==> src/rtl/uart_pkg.sv <==
// uart_pkg: state encoding and default oversample rate, shared by the UART transmitter and receiver
package uart_pkg;
  localparam int UART_TICKS_PER_BIT = 16;
  typedef enum logic [1:0] {
    IDLE  = 2'd0,
    START = 2'd1,
    DATA  = 2'd2,
    STOP  = 2'd3
  } uart_state_e;
endpackage

==> src/rtl/uart_transmitter.sv <==
// uart_transmitter: LSB-first 8-bit serial transmitter, timed by an oversample clock enable
module uart_transmitter
  import uart_pkg::*;
#(
  parameter int TICKS_PER_BIT = UART_TICKS_PER_BIT,
  parameter int STOP_BITS     = 1
) (
  input  logic       CLKIN,
  input  logic       RESETN,
  input  logic       clock_enable,
  input  logic [7:0] data,
  input  logic       valid,
  output logic       ready,
  output logic       tx
);
  localparam int CW = $clog2(TICKS_PER_BIT * STOP_BITS);
  localparam logic [CW-1:0] BIT_END  = CW'(TICKS_PER_BIT - 1);
  localparam logic [CW-1:0] STOP_END = CW'(TICKS_PER_BIT * STOP_BITS - 1);
  uart_state_e state, state_n;
  logic [CW-1:0] cnt, cnt_n;
  logic [2:0] idx, idx_n;
  logic [7:0] sh, sh_n;
  logic tx_n, ready_n;
  always_ff @(posedge CLKIN or negedge RESETN)
    if (!RESETN) begin
      state <= IDLE;
      cnt   <= '0;
      idx   <= '0;
      sh    <= '0;
      tx    <= 1'b1;
      ready <= 1'b0;
    end else begin
      state <= state_n;
      cnt   <= cnt_n;
      idx   <= idx_n;
      sh    <= sh_n;
      tx    <= tx_n;
      ready <= ready_n;
    end
  // acceptance ignores clock_enable; every later step waits for an enabled tick
  always_comb begin
    state_n = state;
    cnt_n   = cnt;
    idx_n   = idx;
    sh_n    = sh;
    tx_n    = tx;
    ready_n = 1'b0;
    if (state == IDLE) begin
      tx_n    = 1'b1;
      ready_n = !(valid && ready);
      if (valid && ready) begin
        state_n = START;
        tx_n    = 1'b0;
        cnt_n   = '0;
        idx_n   = '0;
        sh_n    = data;
      end
    end else if (clock_enable) begin
      cnt_n = cnt + 1'b1;
      case (state)
        START:
          if (cnt == BIT_END) begin
            state_n = DATA;
            cnt_n   = '0;
            tx_n    = sh[0];
          end
        DATA:
          if (cnt == BIT_END) begin
            cnt_n   = '0;
            sh_n    = sh >> 1;
            state_n = (idx == 3'd7) ? STOP : DATA;
            idx_n   = (idx == 3'd7) ? idx : idx + 3'd1;
            tx_n    = (idx == 3'd7) ? 1'b1 : sh[1];
          end
        STOP:
          if (cnt == STOP_END) begin
            state_n = IDLE;
            cnt_n   = '0;
            ready_n = 1'b1;
          end
        default: state_n = IDLE;
      endcase
    end
  end
endmodule

==> config.mk <==
export PLATFORM = ihp-sg13g2
export DESIGN_NAME = uart_transmitter
export DESIGN_NICKNAME = d
export VERILOG_FILES = /design/src/rtl/uart_pkg.sv /design/src/rtl/uart_transmitter.sv
export SDC_FILE = /design/constraint.sdc
export NUM_CORES = 1
export LEC_CHECK = 0
export CORE_MARGIN = 20
export CORE_UTILIZATION = 35
export DETAILED_ROUTE_END_ITERATION = 16
export DONT_BUFFER_PORTS = 1
export GPL_ROUTABILITY_DRIVEN = 0
export HOLD_SLACK_MARGIN = 0.1
export PLACE_DENSITY_LB_ADDON = 0.15
export SETUP_SLACK_MARGIN = 0.05
export SLEW_MARGIN = 15
export SYNTH_ARGS = -nofsm -noshare
export SYNTH_HDL_FRONTEND = slang
export SYNTH_SLANG_ARGS = --single-unit
==> constraint.sdc <==
create_clock -name CLKIN -period 1.1 [get_ports CLKIN]
set_input_delay 0.22 -clock CLKIN [delete_from_list [all_inputs] [get_ports CLKIN]]
set_output_delay 0.22 -clock CLKIN [all_outputs]
set_load 0.02 [all_outputs]
[After elaboration in Yosys (flattened, before gate mapping)]
Index checks and enable logic that the tools add are counted.
Word-level totals
  register bits: 19
  bits of input ports: 12
  output and inout bits: 2
  logic and storage cells: 66
Cells by class
  add/sub/neg operators: 2
  equality and inequality tests: 10
  muxes and demuxes: 35
  reduce and logical (&&, ||, !) cells: 13
Operators by type and width (count)
  $mux 8: 5
  $mux 4: 5
  $mux 3: 6
  $mux 2: 6
  $mux 1: 11
  $reduce_and 5->1: 2
  $ne 3x3->1 const B: 3
  $reduce_and 4->1: 2
  $pmux 2 s3: 1
  $reduce_bool 2->1: 3
  $add 4x1->4 const B: 1
  $eq 2x2->1 const B: 2
  $eq 4x4->1 const B: 1
  $add 3x1->3 const B: 1
  $eq 3x3->1 const B: 1
  $reduce_bool 3->1: 1
  $reduce_or 3->1: 1
  $eq 2x1->1 const B: 1
  $logic_not 2->1: 1
  $ne 2x1->1 const B: 1
  $ne 2x2->1 const B: 1
  $pmux 1 s2: 1
  $reduce_and 2->1: 1
  $logic_and 1x1->1: 1
  $logic_not 1->1: 1

[Longest topological paths before layout]
Gate-level depths: netlist (run 1).
  word-level depth: 6
  gate-level depth with buffers: 7
  gate-level depth less buffers: 4

[Worst setup path before layout (run 1)]
OpenSTA, ideal clock, no wires.
  path kind: input-to-reg
  start point: input clock_enable
  end point: register sh[1]
  library setup time: 118 ps
  arrival: 852 ps
  data required time: 982 ps
  setup slack: 130 ps
  stages on the path: 6
  path buffers: 2
  cell sequence: and4_1 -> buf_8 -> nand3_1 -> nor2b_1 -> buf_8 -> mux2_1
On the way
  cells in the longest elaborated chain, start to end: 2
RTL lines
  start, declared: RTL line uart_transmitter.sv:10  | input logic clock_enable,
  $reduce_bool 2->1 (no line)
  $reduce_and 4->1 (no line)
  end signal, assigned: RTL line uart_transmitter.sv:36  | sh <= sh_n;
  end, declared: RTL line uart_transmitter.sv:22  | logic [7:0] sh, sh_n;
Every way passes these cells.
A chain may end at the register's enable or synchronous reset.

[Worst setup path in the final report (run 1)]
  start point: register cnt[0]
  end point: register idx[2]
On the way
  cells in the longest elaborated chain, start to end: 3
RTL lines
  start, declared: RTL line uart_transmitter.sv:20  | logic [CW-1:0] cnt, cnt_n;
  start signal, assigned: RTL line uart_transmitter.sv:34  | cnt <= cnt_n;
  $eq 4x4->1: RTL line uart_transmitter.sv:68  | if (cnt == BIT_END) begin
  $reduce_bool 2->1 (no line)
  $reduce_and 5->1 (no line)
  end signal, assigned: RTL line uart_transmitter.sv:35  | idx <= idx_n;
  end, declared: RTL line uart_transmitter.sv:21  | logic [2:0] idx, idx_n;
Every way passes these cells.

==> results.md, run 1 <==
- Number of global-route vias before repair: 812
- WP data required: 1.16 ns
- Mapped Cells: 103
- Fillers: 309
- MaxCap Viol Count: 0
- DR WL/cell: 27.3 um
- Top FF cell, synth: dfrbpq_1
- CP max stage cell: dfrbpq_2
- NetSw: 491 uW
- CTS Hold Bufs: 0
- Max Transition Viols Final: 0
- Largest net degree at the start of global routing: 20
- CTS buffer count: 5
- Setup TNS Final: 0 ns
- TritonCTS clock tree: built
- Critical Path End Type: flip-flop
- Period Utilization, post-route: 90.4%
- Slew margin rel.: 91.9%
- GR Overflow Total: 0
- Crit-path max cell delay: 0.21 ns
- Unrepaired setup endpoints after global routing: true
- Seq pwr share: 60.7%
- Layout Cells excl Fill: 112
- Clk Latency, worst-skew pair: 0.19 ns
- Endpoints failing hold: 0
- Library cells used by synthesis: 23
- Mean Syn Cell Area: 18.2 um^2
- CTS sink cnt: 19
- Die Ht: 113 um
- Max-fanout violation count: 0
- Most common cell after layout, fill and taps aside: dfrbpq_1
- Die X: 113 um
- First-pass GRT wire length: 5220 um
- FP Rows: 18
- Final setup fails: 0
- Leak Pwr: 196 nW
- Initial Utilization: 37.9%
- Clock power frac: 15.5%
- Yosys reg bits: 19
- Initial antenna violation count: 0
- Worst-margin pin slew: 0.203 ns
- Antenna diodes: 0
- Status: finished clean
- # DRC: 0
- Sw Ratio: 23.2%
- Initial DRC count: 34
- Vias post-DR: 733
- Placed cells: 106
- Top cells by area, synth: dfrbpq_1, mux2_1, o21ai_1, nand2_1, a21oi_1
- Yosys top cell by area: dfrbpq_1
- CP Cell Sequence: and4_1, buf_1, and2_1, a21oi_1, nor3_1
- Number of synthesis warnings: 1
- Comb power frac: 23.9%
- Post-synth top area share: 49.8%
- Port Buffer Count: 0
- Reg clk slew, reported paths: 0.04 ns
- Metal3 wire len: 1400 um
- Worst EP arrival: 1.05 ns
- Final #Nets: 125
- DP HPWL: 2280 um
- Final Power: 2.12 mW
- Die area: 0.0128 mm^2
- Period minus WS final: 0.995 ns
- GRT Total Usage: 3.88%
- Layout Skew: 0.00376 ns
- Clock root buffer: buf_4
- Placed Area: 0.00186 mm^2
- Fin util: 39.3%
- Layout cell share with drive strength beyond 1: 8.93%
- DR WL Metal4: 31 um
- Tap Count: 0
- Most frequent cells in the layout: dfrbpq_1, mux2_1, nand2_1
- Cell Int Power: 1.62 mW
- Critical path launch point type: flip-flop
- Mapped Nets: 115
- DRT Pass-1 Iters: 4
- Io pins: 14
- Kind of critical path: reg -> reg
- Peak Freq: 1010 MHz
- H-tree Lvls: 2
- Routed Antenna Nets: 0
- Area Growth Syn to Fin: 3.69%
- Sequential element share of the synthesized area: 49.8%
- Critical path fanouts, max: 6
- WP buf/inv: 1
- P per Cell Area: 1090 mW/mm^2
- Fin area: 0.00194 mm^2
- DRT Metal2 WL: 1630 um
- Worst hold-check path type: in -> async
- Core ar.: 0.00493 mm^2
- Clock Tree Buf Depth: 2
- Top delay family on crit path: simple AND/OR/NAND/NOR gates
- Cell Area, Synth: 0.00187 mm^2
- Total setup buffers inserted after CTS: 0
- Final WL: 3060 um
- Worst vdd ir: 0.00642 V
- Avg Vias per Cell: 6.54
-- routing by layer --
| metal | up-vias | GRT usage, % | share of wire [%] |
|---|---|---|---|
| Metal2 | 339 | 10.2 | 53 |
| Metal5 | - | 0 | 0 |
| Metal3 | 6 | 5.90 | 46 |
| Metal4 | 0 | 0 | 1.0 |
| Metal1 | 388 | - | - |
-- registers in the layout (all words and copies together) (netlist names) --
signal	count
ready	1
idx	3
cnt	4
tx	1
state	2
sh	8
-- metrics by stage --
step / setup WS, ns / hold WS (ns)
floorplan: 0.130 / 0.270
global placement: 0.0844 / 0.285
detailed placement: 0.0825 / 0.292
CTS: 0.0574 / 0.125
global route: 0.0298 / 0.112
finish: 0.105 / 0.126
-- power groups by stage --
stage | clock network, mW | registers (mW) | logic [mW]
2_1_floorplan | 0 | 1.26 | 0.436
3_3_place_gp | 0 | 1.29 | 0.497
3_5_place_dp | 0 | 1.29 | 0.505
4_1_cts | 0.345 | 1.28 | 0.512
5_1_grt | 0.371 | 1.31 | 0.570
6_report | 0.328 | 1.28 | 0.505
-- final cells by class --
type,instances,area (um^2),area share [%]
clock buffer,5,72.6,3.74
clock inverter,1,5.44,0.281
inverter,5,27.2,1.40
multi-input combinational,73,818,42.2
sequential,19,933,48.1
timing repair buffer,9,83.5,4.30
-- cells by family after synthesis --
| group | share of synthesized area (%) |
|---|---|
| AO/OA/AOI/OAI | 9.31 |
| multiplexers | 15.5 |
| XOR/XNOR | 0.776 |
| buffers and inverters | 6.50 |
| AND/OR/NAND/NOR | 18.1 |
| flip-flops | 49.8 |
-- worst paths after layout --
| check | from | to | slack (ns) | cells past startpoint |
|---|---|---|---|---|
| max | cnt[0]$_DFFE_PN0P_ | idx[2]$_DFFE_PN0P_ | 0.11 | 5 |
| min | RESETN | tx$_DFFE_PN1P_ | 0.13 | 0 |
| max reg2reg | cnt[0]$_DFFE_PN0P_ | idx[2]$_DFFE_PN0P_ | 0.11 | 5 |
| min reg2reg | cnt[2]$_DFFE_PN0P_ | cnt[2]$_DFFE_PN0P_ | 0.30 | 1 |
| max in group asynchronous | RESETN | sh[2]$_DFFE_PN0P_ | 0.95 | 0 |
| min in group CLKIN | clock_enable | cnt[1]$_DFFE_PN0P_ | 0.15 | 2 |
-- cells in the mapped netlist (3+ instances only) --
| cell | count |
|---|---|
| nor2b_1 | 3 |
| nor2_1 | 4 |
| mux2_1 | 16 |
| o21ai_1 | 8 |
| nand2_1 | 9 |
| a21oi_1 | 6 |
| nor3_1 | 6 |
| dfrbpq_1 | 19 |
| inv_1 | 5 |
| nand3_1 | 3 |
| and2_1 | 5 |
-- repair_timing --
action	4_1_cts	5_1_grt
hold endpoints to repair	0	0
setup endpoints to repair	0	14
gates resized for setup	0	1
Note: power is estimated with default switching activity, not from simulation.
==> run 2, diff against run 1 <==
- GPL_ROUTABILITY_DRIVEN: 0 -> default
- PLACE_DENSITY: default -> 0.56
- PLACE_DENSITY_LB_ADDON: 0.15 -> default
==> results.md, run 2 (synthesis results as in run 1) <==
- Layout Cells excl Fill: 112
- Fillers: 318
- Area of the multi-input gates: 820 um^2
- Initial Utilization: 37.9%
- CTS Hold Bufs: 0
- Cell Int Power: 1.61 mW
- Critical path launch point type: flip-flop
- Clock Tree Buf Depth: 2
- DR WL/cell: 26.2 um
- Critical path fanouts, max: 4
- Clock power frac: 15.3%
- Layout cell share with drive strength beyond 1: 10.7%
- FP Rows: 18
- Initial DRC count: 48
- FF/Latch Area: 933 um^2
- GRT Total Usage: 3.70%
- Kind of critical path: reg -> reg
- WP data required: 1.17 ns
- Port Buffer Count: 0
- Top reg by flops: sh
- Sw Ratio: 22.9%
- Vias post-DR: 714
- CTS buffer count: 5
- NetSw: 477 uW
- Io pins: 14
- Antenna diodes: 0
- Worst vdd ir: 0.00868 V
- Place WS: 0.0978 ns
- WP buf/inv: 1
- Final Power: 2.08 mW
- First-pass GRT wire length: 4950 um
- Period Utilization, post-route: 88.1%
- GR Overflow Total: 0
- Clk Latency, worst-skew pair: 0.19 ns
- MaxCap Viol Count: 0
- GP Congestion: 0.475
- Leak Pwr: 193 nW
- Die Ht: 113 um
- P per Cell Area: 1080 mW/mm^2
- CP max stage cell: dfrbpq_1
- TritonCTS clock tree: built
- Endpoints failing hold: 0
- Reg clk slew, reported paths: 0.04 ns
- Final #Nets: 125
- Period minus WS final: 0.969 ns
- Largest net degree at the start of global routing: 20
- Max Transition Viols Final: 0
- Status: finished clean
- Worst-margin pin slew: 0.218 ns
- Top Registers: sh: 8 flops, cnt: 4 flops, idx: 3 flops
- Setup WS post-layout: 0.131 ns
- Layout Skew: 0.00329 ns
- DRT Pass-1 Iters: 4
- Most frequent cells in the layout: dfrbpq_1, mux2_1, nand2_1
- Slew margin rel.: 91.3%
- Seq pwr share: 61.7%
- Clock root buffer: buf_4
- Crit-path max cell delay: 0.21 ns
- Worst hold-check path type: in -> async
- H-tree Lvls: 2
- Placed Area: 0.00184 mm^2
- Critical Path End Type: flip-flop
- # DRC: 0
- Final WL: 2930 um
- Most common cell after layout, fill and taps aside: dfrbpq_1
- Tap Count: 0
- Max-fanout violation count: 0
- Final setup fails: 0
- Core ar.: 0.00493 mm^2
- Routed Antenna Nets: 0
- Die area: 0.0128 mm^2
- Peak Freq: 1030 MHz
- Post-CTS resize count: 0
- CTS sink cnt: 19
- DP HPWL: 2260 um
- Setup TNS Final: 0 ns
- Unrepaired setup endpoints after global routing: false
- Top delay family on crit path: simple AND/OR/NAND/NOR gates
- Area Growth Syn to Fin: 3.10%
- CP Cell Sequence: and4_1, nand3_1, nor2b_1, buf_1, mux2_1
- Comb power frac: 23.0%
- Placed cells: 106
- Max reg flops: 8
- Initial antenna violation count: 0
- Avg Vias per Cell: 6.38
- Die X: 113 um
- Number of global-route vias before repair: 785
- Fin area: 0.00193 mm^2
- Worst EP arrival: 1.04 ns
- Total setup buffers inserted after CTS: 0
## run 2: cell count changes in the layout (fill, tap and decap cells not counted)
cell,change
and2_1,-1
and2_2,+1
buf_2,+2
buf_8,-1
buf_1,-1
## run 2: power groups by stage
stage / registers, mW / clock network [mW] / logic [mW]
after floorplan: 1.26 / 0 / 0.436
after global placement: 1.29 / 0 / 0.467
after detailed placement: 1.29 / 0 / 0.480
after CTS: 1.28 / 0.323 / 0.478
after global routing: 1.30 / 0.354 / 0.546
final: 1.29 / 0.318 / 0.479
## run 2: cell type report
cell class	instances	share of cell area (%)
Clock inverter	1	0.282
Multi-Input combinational cell	73	42.5
Timing Repair Buffer	9	3.67
Clock buffer	5	3.76
Sequential cell	19	48.4
Inverter	5	1.41
## run 2: final timing paths
path	from	to	slack [ns]	cells past startpoint
worst max-delay path	cnt[2]$_DFFE_PN0P_	sh[5]$_DFFE_PN0P_	0.13	5
worst min-delay path	RESETN	state[0]$_DFFE_PN0P_	0.13	0
worst max register to register	cnt[2]$_DFFE_PN0P_	sh[5]$_DFFE_PN0P_	0.13	5
worst min register to register	cnt[2]$_DFFE_PN0P_	cnt[2]$_DFFE_PN0P_	0.30	1
max in group asynchronous	RESETN	sh[5]$_DFFE_PN0P_	0.95	0
min in group CLKIN	clock_enable	cnt[1]$_DFFE_PN0P_	0.15	2
## run 2: metrics by stage
step,hold slack (ns),util [%]
after global routing,0.123,39.1
after CTS,0.139,38.9
final,0.129,39.1
after floorplan,0.270,-
after detailed placement,0.296,37.3
after global placement,0.293,37.3
## run 2: metal layers
layer   vias to the layer above  track usage (%)  routed length (um)
Metal2                      322             9.28                1560
Metal3                        6             5.95                1350
Metal5                        -                0                   2
Metal4                        2                0                  13
Metal1                      384                -                   -
